--- src/rtl/riscv_trap_seq.sv ---
// riscv_trap_seq: machine-mode trap sequencer for the RV32 core.
//
// On an exception, an enabled interrupt or an MRET it stalls the pipeline, walks the needed CSR
// accesses over the shared CSR port (request/grant), then issues a one-cycle PC redirect.
//
// Ports:
//   clk_i, arst_i             clock, asynchronous active-high reset
//   irq_timer_i, irq_ext_i    level interrupts (taken only when not already in a trap)
//   exc_valid_i/cause/pc      synchronous exception pulse, code and faulting PC
//   mret_i                    MRET retire pulse
//   next_pc_i                 PC of next unexecuted instruction (MEPC for interrupts)
//   stall_o                   high whenever a sequence is running
//   csr_req_o/we/addr/wdata   CSR port request, held stable until csr_gnt_i
//   csr_rdata_i, csr_gnt_i    CSR read data (valid in the grant cycle) and grant
//   redirect_o/redirect_pc_o  one-cycle redirect strobe and target
//
// Build option: define RISCV_TRAP_VECTORED_EN to honour mtvec vectored mode (mtvec[1:0] = 1) for
// interrupts. Without it every trap goes to the mtvec base.
module riscv_trap_seq #(
    parameter int unsigned XLEN   = 32,
    parameter int unsigned ADDR_W = 12
) (
    input  logic              clk_i,
    input  logic              arst_i,
    input  logic              irq_timer_i,
    input  logic              irq_ext_i,
    input  logic              exc_valid_i,
    input  logic [4:0]        exc_cause_i,
    input  logic [XLEN-1:0]   exc_pc_i,
    input  logic              mret_i,
    input  logic [XLEN-1:0]   next_pc_i,
    output logic              stall_o,
    output logic              csr_req_o,
    output logic              csr_we_o,
    output logic [ADDR_W-1:0] csr_addr_o,
    output logic [XLEN-1:0]   csr_wdata_o,
    input  logic [XLEN-1:0]   csr_rdata_i,
    input  logic              csr_gnt_i,
    output logic              redirect_o,
    output logic [XLEN-1:0]   redirect_pc_o
);

    localparam logic [ADDR_W-1:0] CsrMie   = ADDR_W'(12'h304);
    localparam logic [ADDR_W-1:0] CsrMtvec = ADDR_W'(12'h305);
    localparam logic [ADDR_W-1:0] CsrMepc  = ADDR_W'(12'h341);
    localparam logic [ADDR_W-1:0] CsrMcause = ADDR_W'(12'h342);

    localparam logic [XLEN-1:0] IrqExtCause   = {1'b1, {(XLEN-5){1'b0}}, 4'hB};
    localparam logic [XLEN-1:0] IrqTimerCause = {1'b1, {(XLEN-5){1'b0}}, 4'h7};

    typedef enum logic [2:0] {
        StIdle,
        StRdMie,
        StWrMepc,
        StWrMcause,
        StRdMtvec,
        StRdMepc,
        StRedirect
    } state_e;

    state_e            state_q, state_d;
    logic              in_trap_q, in_trap_d;
    logic              src_ext_q, src_ext_d;
    logic              is_mret_q, is_mret_d;
    logic [XLEN-1:0]   mepc_q, mepc_d;
    logic [XLEN-1:0]   cause_q, cause_d;
    logic [XLEN-1:0]   target_q, target_d;

    always_ff @(posedge clk_i or posedge arst_i) begin
        if (arst_i) begin
            state_q   <= StIdle;
            in_trap_q <= 1'b0;
            src_ext_q <= 1'b0;
            is_mret_q <= 1'b0;
            mepc_q    <= '0;
            cause_q   <= '0;
            target_q  <= '0;
        end else begin
            state_q   <= state_d;
            in_trap_q <= in_trap_d;
            src_ext_q <= src_ext_d;
            is_mret_q <= is_mret_d;
            mepc_q    <= mepc_d;
            cause_q   <= cause_d;
            target_q  <= target_d;
        end
    end

    always_comb begin
        state_d   = state_q;
        in_trap_d = in_trap_q;
        src_ext_d = src_ext_q;
        is_mret_d = is_mret_q;
        mepc_d    = mepc_q;
        cause_d   = cause_q;
        target_d  = target_q;

        stall_o       = (state_q != StIdle);
        csr_req_o     = 1'b0;
        csr_we_o      = 1'b0;
        csr_addr_o    = '0;
        csr_wdata_o   = '0;
        redirect_o    = 1'b0;
        redirect_pc_o = '0;

        unique case (state_q)
            StIdle: begin
                if (exc_valid_i) begin
                    mepc_d    = exc_pc_i;
                    cause_d   = XLEN'(exc_cause_i);
                    is_mret_d = 1'b0;
                    in_trap_d = 1'b1;
                    state_d   = StWrMepc;
                end else if (mret_i) begin
                    is_mret_d = 1'b1;
                    state_d   = StRdMepc;
                end else if (!in_trap_q && (irq_ext_i || irq_timer_i)) begin
                    // External wins over timer when both are pending.
                    mepc_d    = next_pc_i;
                    src_ext_d = irq_ext_i;
                    cause_d   = irq_ext_i ? IrqExtCause : IrqTimerCause;
                    is_mret_d = 1'b0;
                    state_d   = StRdMie;
                end
            end
            StRdMie: begin
                csr_req_o  = 1'b1;
                csr_addr_o = CsrMie;
                if (csr_gnt_i) begin
                    if ((src_ext_q && csr_rdata_i[11]) || (!src_ext_q && csr_rdata_i[7])) begin
                        in_trap_d = 1'b1;
                        state_d   = StWrMepc;
                    end else begin
                        // Masked: drop the interrupt silently.
                        state_d = StIdle;
                    end
                end
            end
            StWrMepc: begin
                csr_req_o   = 1'b1;
                csr_we_o    = 1'b1;
                csr_addr_o  = CsrMepc;
                csr_wdata_o = mepc_q;
                if (csr_gnt_i) state_d = StWrMcause;
            end
            StWrMcause: begin
                csr_req_o   = 1'b1;
                csr_we_o    = 1'b1;
                csr_addr_o  = CsrMcause;
                csr_wdata_o = cause_q;
                if (csr_gnt_i) state_d = StRdMtvec;
            end
            StRdMtvec: begin
                csr_req_o  = 1'b1;
                csr_addr_o = CsrMtvec;
                if (csr_gnt_i) begin
                    target_d = csr_rdata_i & ~XLEN'(3);
`ifdef RISCV_TRAP_VECTORED_EN
                    // Vectored mode applies to interrupts only (cause MSB set).
                    if (cause_q[XLEN-1] && (csr_rdata_i[1:0] == 2'b01)) begin
                        target_d = (csr_rdata_i & ~XLEN'(3)) + XLEN'({cause_q[4:0], 2'b00});
                    end
`endif
                    state_d = StRedirect;
                end
            end
            StRdMepc: begin
                csr_req_o  = 1'b1;
                csr_addr_o = CsrMepc;
                if (csr_gnt_i) begin
                    target_d = csr_rdata_i & ~XLEN'(1);
                    state_d  = StRedirect;
                end
            end
            StRedirect: begin
                redirect_o    = 1'b1;
                redirect_pc_o = target_q;
                if (is_mret_q) in_trap_d = 1'b0;
                state_d = StIdle;
            end
            default: state_d = StIdle;
        endcase
    end

endmodule

--- config.mk ---
export PLATFORM = asap7
export DESIGN_NAME = riscv_trap_seq
export DESIGN_NICKNAME = d
export VERILOG_FILES = /design/src/rtl/riscv_trap_seq.sv
export SDC_FILE = /design/constraint.sdc
export NUM_CORES = 1
export LEC_CHECK = 0
export ABC_AREA = 1
export BUFFER_PORTS_ARGS = -buffer_cell BUFx2_ASAP7_75t_R
export CORE_AREA = 0.8 0.8 17 9.2
export CORNER = BC
export DETAILED_ROUTE_END_ITERATION = 16
export DIE_AREA = 0 0 17.8 10
export GPL_TIMING_DRIVEN = 0
export PLACE_DENSITY_LB_ADDON = 0.25
export SLEW_MARGIN = 20
export SYNTH_ARGS = -nofsm -noshare
export SYNTH_HDL_FRONTEND = slang
export SYNTH_SLANG_ARGS = --single-unit
--- constraint.sdc ---
# times in ps, capacitances in fF
create_clock -name clk_i -period 320 [get_ports clk_i]
set_input_delay 64 -clock clk_i [delete_from_list [all_inputs] [get_ports clk_i]]
set_output_delay 64 -clock clk_i [all_outputs]
set_load 0.5 [all_outputs]
==> summary.md, run 1 <==
| Metric | Value |
|---|---|
| Grt ovf | 0 |
| Source of the worst register-to-register timing path | state_q[1]$_DFFE_PP0P_ |
| Ports | 188 |
| Top delay family on crit path | buffers and inverters |
| Area Overhead vs Synth | 31.92% |
| Via count | 5351 |
| CP startpoint | state_q[1]$_DFFE_PP0P_ |
| Sequential area share after synthesis | 43.43% |
| CP Capture Point | redirect_pc_o[18] |
| WL per Instance | 1.913 um |
| First-pass GRT wire length | 2.482 mm |
| Fill cells | 798 |
| Crit path largest cell delay | 45 ps |
| Critical Path AT | 242 ps |
| Status | finished clean |
| Seq pwr share | 40.5% |
| Min-Delay Path Class | primary input to flop |
| WP buf/inv | 3 |
| Min cycle time layout | 305.9 ps |
| Sw Pwr | 0.7534 mW |
| Total negative setup slack | 0 ps |
| DR WL M4 | 192 um |
| Pre-Repair DR Iteration Count | 3 |
| Most frequent cells in the layout | BUFx2, NOR2x1, OAI21x1, DFFASRHQNx1, TIEHIx1 |
| Slowest-stage cell, CP | DFFASRHQNx1 |
| Power Density | 21250 nW/um2 |
| RR Endpoint | mepc_q[7]$_DFFE_PP0P_ |
| Skew-Pair Late Insertion Delay | 47 ps |
| Std cell rows | 31 |
| Critical Path End Type | output pin |
| Unrepaired setup endpoints after global routing | false |
| Commonest non-fill, non-tap cell in the layout | BUFx2 |
| Num CTS Buffers | 9 |
| Cell depth of the worst setup path | 6 |
| Vias in the first global route | 5237 |
| Cell variety after synth | 26 |
| Critical path cell sequence | BUFx3, NOR2x1, NAND2x1, BUFx2, NOR2x1, BUFx2 |
| Critical setup path kind | flop to output pin |
| Lkg Pwr | 43.04 nW |
| Max_cap viols | 0 |
| Clock-pin slew on the worst setup and hold paths | 21 ps |
| Area of the core | 135.1 um2 |
| Clock Skew | 3.368 ps |
| Port buffer count | 179 |
| Dpl cells | 795 |
| CTS sink cnt | 75 |
| Die area | 178.0 um2 |
| H-tree levels | 3 |
| Final Hold Fails | 0 |
| Clock Root Buffer | BUFx4 |
| Initial cell density of the core | 48.44% |
| Clk pwr share | 12.1% |
| Layout cell share with drive strength beyond 1 | 37.87% |
| YS warnings | 1 |
| Syn Area/Cell | 0.1390 um2 |
| Avg Vias per Cell | 6.590 |
| M2 wire length | 639 um |
| Post-CTS Hold Fix Bufs | 0 |
| M3 WL | 641 um |
| Worst reg2reg setup slack | 96 ps |
| Clock tree buffer depth | 2 |
| Net Sw Frac | 41.05% |
| Endpoints failing setup | 0 |
| Largest net degree at the start of global routing | 23 |
| Worst r2r path cells | 8 |
| CP Launch Type | flop |
| Drc violations | 0 |
| Combinational power share | 47.4% |
| Layout Nets | 853 |
| N_diodes | 0 |
| Routed Wire Length | 1.553 mm |
| Critical Path RT | 256 ps |
| Fmax | 3269 MHz |
| CP Max Fanout | 10 |
| RD Place Congestion | 0.5717 |
| Worst VDD drop | 6.356 mV |
| Hold_ws | 25.48 ps |
| Die span in y | 10 um |
| Post-route ant nets | 0 |
| P_int | 1.082 mW |
| Max Slew Vio Count | 0 |
| Initial DRC Count | 82 |
| Flops & latches, synth | 75 |
| GRT Overall Usage | 10.82% |
| Mapped Area | 65.46 um2 |
| Worst slew margin | 76.53% |
| Worst Tran Pin Value | 75.11 ps |
| Finished Layout Cells | 812 |
| Die width | 17.80 um |
| Crit share post-route | 95.61% |
| Syn Inst Count | 471 |
| CTS tree | built |
| Dpl hpwl | 1.250 mm |
## worst min-delay path by stage
| stage | to | depth (start not counted) | start | slack [ps] |
|---|---|---|---|---|
| 2_1_floorplan | cause_q[2]$_DFFE_PP0P_ | 1 | cause_q[2]$_DFFE_PP0P_ | 37 |
| 3_3_place_gp | cause_q[3]$_DFFE_PP0P_ | 1 | cause_q[3]$_DFFE_PP0P_ | 38 |
| 3_5_place_dp | mepc_q[3]$_DFFE_PP0P_ | 1 | mepc_q[3]$_DFFE_PP0P_ | 38 |
| 4_1_cts | target_q[29]$_DFFE_PP0P_ | 2 | csr_rdata_i[29] | 25 |
| 5_1_grt | target_q[9]$_DFFE_PP0P_ | 2 | csr_rdata_i[9] | 23 |
| 6_report | target_q[23]$_DFFE_PP0P_ | 2 | csr_rdata_i[23] | 25 |
## flip-flops by register name, indices dropped and copies added, names as in the netlist
signal	flops
cause_q	6
in_trap_q	1
is_mret_q	1
mepc_q	32
src_ext_q	1
state_q	3
target_q	31
## cell usage after synthesis, drive strengths merged
master     number  area, um2
AO22            6     0.7873
INV            31      1.400
TIELO           1    0.04374
AND3            6     0.5249
AND2           36      3.208
AOI211          1     0.1750
OA21            1     0.1021
NAND3           2     0.3208
OAI21          75      8.748
TIEHI           1    0.04374
AOI22           2     0.2916
NOR3            5     0.9331
AO21           68      5.949
AOI21           5     0.5832
NOR2          101      8.894
NAND2          14      1.283
BUF            41      3.747
DFFASRHQN      75      28.43
## cell type report
| cell class | count | area, um2 | area share, % |
|---|---|---|---|
| plain buffers | 41 | 3.776 | 4.373 |
| clock buffers | 9 | 0.9185 | 1.064 |
| clock inverters | 7 | 0.6124 | 0.7091 |
| inverters | 31 | 1.429 | 1.655 |
| multi-input cells | 322 | 31.81 | 36.84 |
| flip-flops and latches | 75 | 28.43 | 32.92 |
| well taps | 62 | 1.808 | 2.094 |
| tie cells | 82 | 3.587 | 4.153 |
| repair buffers | 183 | 13.98 | 16.19 |
## per-layer routing
metal	GRT usage [%]	share of wire (%)
M7	0	0
M6	0	0
M5	3.032	5.2
M4	4.354	12
M3	18.40	41
M2	27.66	41
## cells by family after synthesis
family / count (synthesis) / share of synthesized area (%)
other cells: 2 / 0.1336
compound gates: 158 / 25.41
flops: 75 / 43.43
simple gates: 164 / 23.16
buf+inv: 72 / 7.862
## power by group through the flow
stage / Sequential, mW / Clock (mW) / Combinational (mW)
2_1_floorplan: 0.745 / 0 / 0.665
3_3_place_gp: 0.756 / 0 / 0.844
3_5_place_dp: 0.759 / 0 / 0.858
4_1_cts: 0.744 / 0.226 / 0.869
5_1_grt: 0.754 / 0.235 / 0.914
6_report: 0.743 / 0.222 / 0.870
## per-stage QoR
step	power [mW]	setup slack, ps	instance area, um2	utilization [%]
final	1.835	14.06	86.36	63.90
after global routing	1.903	4.631	86.36	63.90
after CTS	1.839	1.725	86.31	63.87
after detailed placement	1.617	18.00	84.68	62.66
after global placement	1.600	20.13	83.82	62.02
after floorplan	1.409	67.07	68.96	-
## what timing repair did
item	CTS	global route
gates resized for setup	1	3
endpoints found under the setup margin	20	20
setup buffers	1	0
Note: power is estimated with default switching activity, not from simulation.
==> run 2, diff against run 1 <==
Settings changed: ABC_AREA 1 to unset, CORE_AREA 0.8 0.8 17 9.2 to 0.8 0.8 16.6 9, DIE_AREA 0 0 17.8 10 to 0 0 17.4 9.8.
==> run 2 against run 1 <==
Power is 7.1% higher. Critical path depth is 1 higher. Utilization grew 1.7 points. Synthesized cell count down 2.5%. Sequential cell count stayed put. Critical path type unchanged. Critical endpoint is now csr_wdata_o[20].
==> summary.md, run 2 <==
| Metric | Value |
|---|---|
| Status | finished clean |
| RD Place Congestion | 0.5906 (+3.3%) |
| Max Slew Vio Count | 0 (unchanged) |
| Area Overhead vs Synth | 33.40% |
| M3 WL | 609 um (-5.0%) |
| Critical Path RT | 256 ps (about the same) |
| Std cell rows | 30 (-3.2%) |
| Fmax | 3354 MHz (+2.6%) |
| Layout Nets | 839 (-1.6%) |
| Crit share post-route | 93.17% (-2.4 points) |
| Syn Inst Count | 459 (-2.5%) |
| Clock-pin slew on the worst setup and hold paths | 19 ps (-2 ps) |
| CP Launch Type | flop |
| Worst VDD drop | 6.295 mV (-0.96%) |
| CTS sink cnt | 75 (unchanged) |
| Ys flop type | DFFASRHQNx1 |
| Die span in y | 9.800 um (-2.0%) |
| Worst Tran Pin Value | 60.33 ps (-14.79 ps) |
| Seq pwr share | 37.9% (-2.6 points) |
| Final core occ | 65.61% (+1.7 points) |
| Avg Vias per Cell | 6.465 (-1.9%) |
| Vias in the first global route | 4948 (-5.5%) |
| Drc violations | 0 (unchanged) |
| First-pass GRT wire length | 2.312 mm (-6.8%) |
| Worst slew margin | 81.15% (+4.6 points) |
| Min-Delay Path Class | primary input to async pin |
| Commonest non-fill, non-tap cell in the layout | BUFx2 |
| Total negative setup slack | 0 ps (unchanged) |
| Critical Path AT | 234 ps (-8 ps) |
| Yosys top cell area share | 45.26% (+1.8 points) |
| Final Hold Fails | 0 (unchanged) |
| Clk pwr share | 13.0% (+0.9 points) |
| Via count | 5146 (-3.8%) |
| Grt ovf | 0 (unchanged) |
| Routed Wire Length | 1.480 mm (-4.7%) |
| CTS tree | built |
| Cell variety after synth | 32 (+23%) |
| Max FFs per register | 32 (unchanged) |
| Sw Pwr | 0.7036 mW (-6.6%) |
| DR WL M4 | 217 um (+13%) |
| Clock Root Buffer | BUFx4 |
| Flops & latches, synth | 75 (unchanged) |
| Largest net degree at the start of global routing | 35 (+52%) |
| Top cells by count, synth | NOR2x1, DFFASRHQNx1, AO21x1 |
| Most frequent cells in the layout | BUFx2, NOR2x1, DFFASRHQNx1, TIEHIx1, AO21x1 |
| Setup Buffers After CTS | 0 (-1) |
| Combinational power share | 49.1% (+1.7 points) |
| YS warnings | 1 (unchanged) |
| Clock Skew | 3.056 ps (-0.3122 ps) |
| Power Density | 23460 nW/um2 (+10%) |
| Post-route ant nets | 0 (unchanged) |
| Syn Area/Cell | 0.1368 um2 (-1.5%) |
| CP Max Fanout | 10 (unchanged) |
| Initial cell density of the core | 49.18% (+0.74 points) |
| Initial DRC Count | 92 (+12%) |
| N_diodes | 0 (unchanged) |
| Dpl hpwl | 1.184 mm (-5.3%) |
| Top reg by flops | mepc_q |
| GRT Overall Usage | 10.58% (-0.24 points) |
| Critical setup path kind | flop to output pin |
| Num CTS Buffers | 9 (unchanged) |
| Post-CTS Hold Fix Bufs | 0 (unchanged) |
| Total power | 1.966 mW (+7.1%) |
| Min cycle time layout | 298.1 ps (-7.809 ps) |
| Top-count cell post-synth | NOR2x1 |
| Ports | 188 (unchanged) |
| Area of the core | 127.7 um2 (-5.5%) |
| Top cells by area, synth | DFFASRHQNx1, NOR2x1, AO21x1 |
| Largest registers | mepc_q: 32 flops, target_q: 31 flops, cause_q: 6 flops |
| H-tree levels | 3 (unchanged) |
| Lkg Pwr | 43.59 nW (+1.3%) |
| Skew-Pair Late Insertion Delay | 47 ps (about the same) |
| Endpoints failing setup | 0 (unchanged) |
| Die width | 17.40 um (-2.2%) |
| Sequential area share after synthesis | 45.26% (+1.8 points) |
| M2 wire length | 575 um (-10%) |
| Layout cell share with drive strength beyond 1 | 47.55% (+9.7 points) |
| Port buffer count | 179 (unchanged) |
| WL per Instance | 1.859 um (-2.8%) |
| Net Sw Frac | 35.79% (-5.3 points) |
| Mapped Area | 62.81 um2 (-4.1%) |
| Ys async rst share | 100.0% (unchanged) |
| Critical Path End Type | output pin |
| Area leader, netlist | DFFASRHQNx1 |
| Unrepaired setup endpoints after global routing | false |
| P_int | 1.262 mW (+17%) |
| Pre-Repair DR Iteration Count | 3 (unchanged) |
| CTS resizes | 0 (-1) |
| Die area | 170.5 um2 (-4.2%) |
| Max_cap viols | 0 (unchanged) |
| Clock tree buffer depth | 2 (unchanged) |
[run 2: cell count changes after synthesis, moves of 8 or more]
cell / previous run / this run
OAI21x1: 75 / 2
OR3x1: 0 / 11
OA21x2: 1 / 34
INVx1: 30 / 19
AO21x2: 0 / 20
AO21x1: 68 / 54
NAND2x1: 13 / 42
OA211x2: 0 / 8
[run 2: worst paths after layout]
kind                                               from                  endpoint  slack, ps  cells past startpoint
worst max-delay path             state_q[2]$_DFFE_PP0P_           csr_wdata_o[20]         22                      7
worst min-delay path                             arst_i    cause_q[0]$_DFFE_PP0P_         20                      2
worst max register to register   state_q[1]$_DFFE_PP0P_  target_q[13]$_DFFE_PP0P_        128                      7
worst min register to register  target_q[1]$_DFFE_PP0P_   target_q[1]$_DFFE_PP0P_         42                      1
max in group asynchronous                        arst_i    mepc_q[27]$_DFFE_PP0P_        245                      3
min in group clk_i                       exc_cause_i[4]    cause_q[4]$_DFFE_PP0P_         25                      3
[run 2: logic make-up after synthesis]
family	after synthesis	share of synthesized area [%]
other	2	0.1393
AND/OR/NAND/NOR	192	26.86
buffers and inverters	63	7.358
XOR/XNOR	1	0.2553
AO/OA/AOI/OAI	126	20.13
flip-flops	75	45.26
[run 2: area by class of cell]
| class | instances | area (um2) |
|---|---|---|
| Multi-Input combinational cell | 319 | 29.67 |
| Timing Repair Buffer | 181 | 13.69 |
| Inverter | 21 | 0.9769 |
| Clock inverter | 4 | 0.5686 |
| Sequential cell | 75 | 28.43 |
| Buffer | 42 | 3.660 |
| Tie cell | 82 | 3.587 |
| Tap cell | 60 | 1.750 |
| Fill cell | 759 | 43.93 |
| Clock buffer | 12 | 1.458 |
[run 2: through the flow]
stage | worst slack (ps) | hold WS [ps] | instances | cell area [um2]
2_1_floorplan | 104.8 | 39.54 | 539 | 66.31
3_3_place_gp | 72.01 | 40.73 | 778 | 81.11
3_5_place_dp | 75.31 | 42.37 | 780 | 81.76
4_1_cts | 21.06 | 19.06 | 796 | 83.79
5_1_grt | 13.23 | 19.02 | 796 | 83.79
6_report | 21.87 | 20.35 | 796 | 83.79
[run 2: critical path, cell delays in order, from the launching register on]
cell and delay [ps]:
DFFASRHQNx1 48, BUFx3 23, INVx1 13, OR3x1 21, BUFx2 24, BUFx3 28, NOR2x1 10, BUFx2 14
[run 2: metal layers]
layer / GRT usage, % / vias up / share of wire (%)
M1: - / 1939 / -
M2: 25.98 / 2676 / 39
M3: 18.19 / 414 / 41
M4: 4.895 / 117 / 15
M5: 3.393 / 0 / 5.2
M6: 0 / 0 / 0
M7: 0 / - / 0
[run 2: power groups by stage]
| stage | combinational (mW) | clock [mW] | sequential [mW] |
|---|---|---|---|
| 3_3_place_gp | 0.951 | 0 | 0.753 |
| 5_1_grt | 1.01 | 0.271 | 0.753 |
| 6_report | 0.966 | 0.256 | 0.744 |
| 3_5_place_dp | 0.963 | 0 | 0.754 |
| 2_1_floorplan | 0.734 | 0 | 0.742 |
| 4_1_cts | 0.968 | 0.259 | 0.744 |
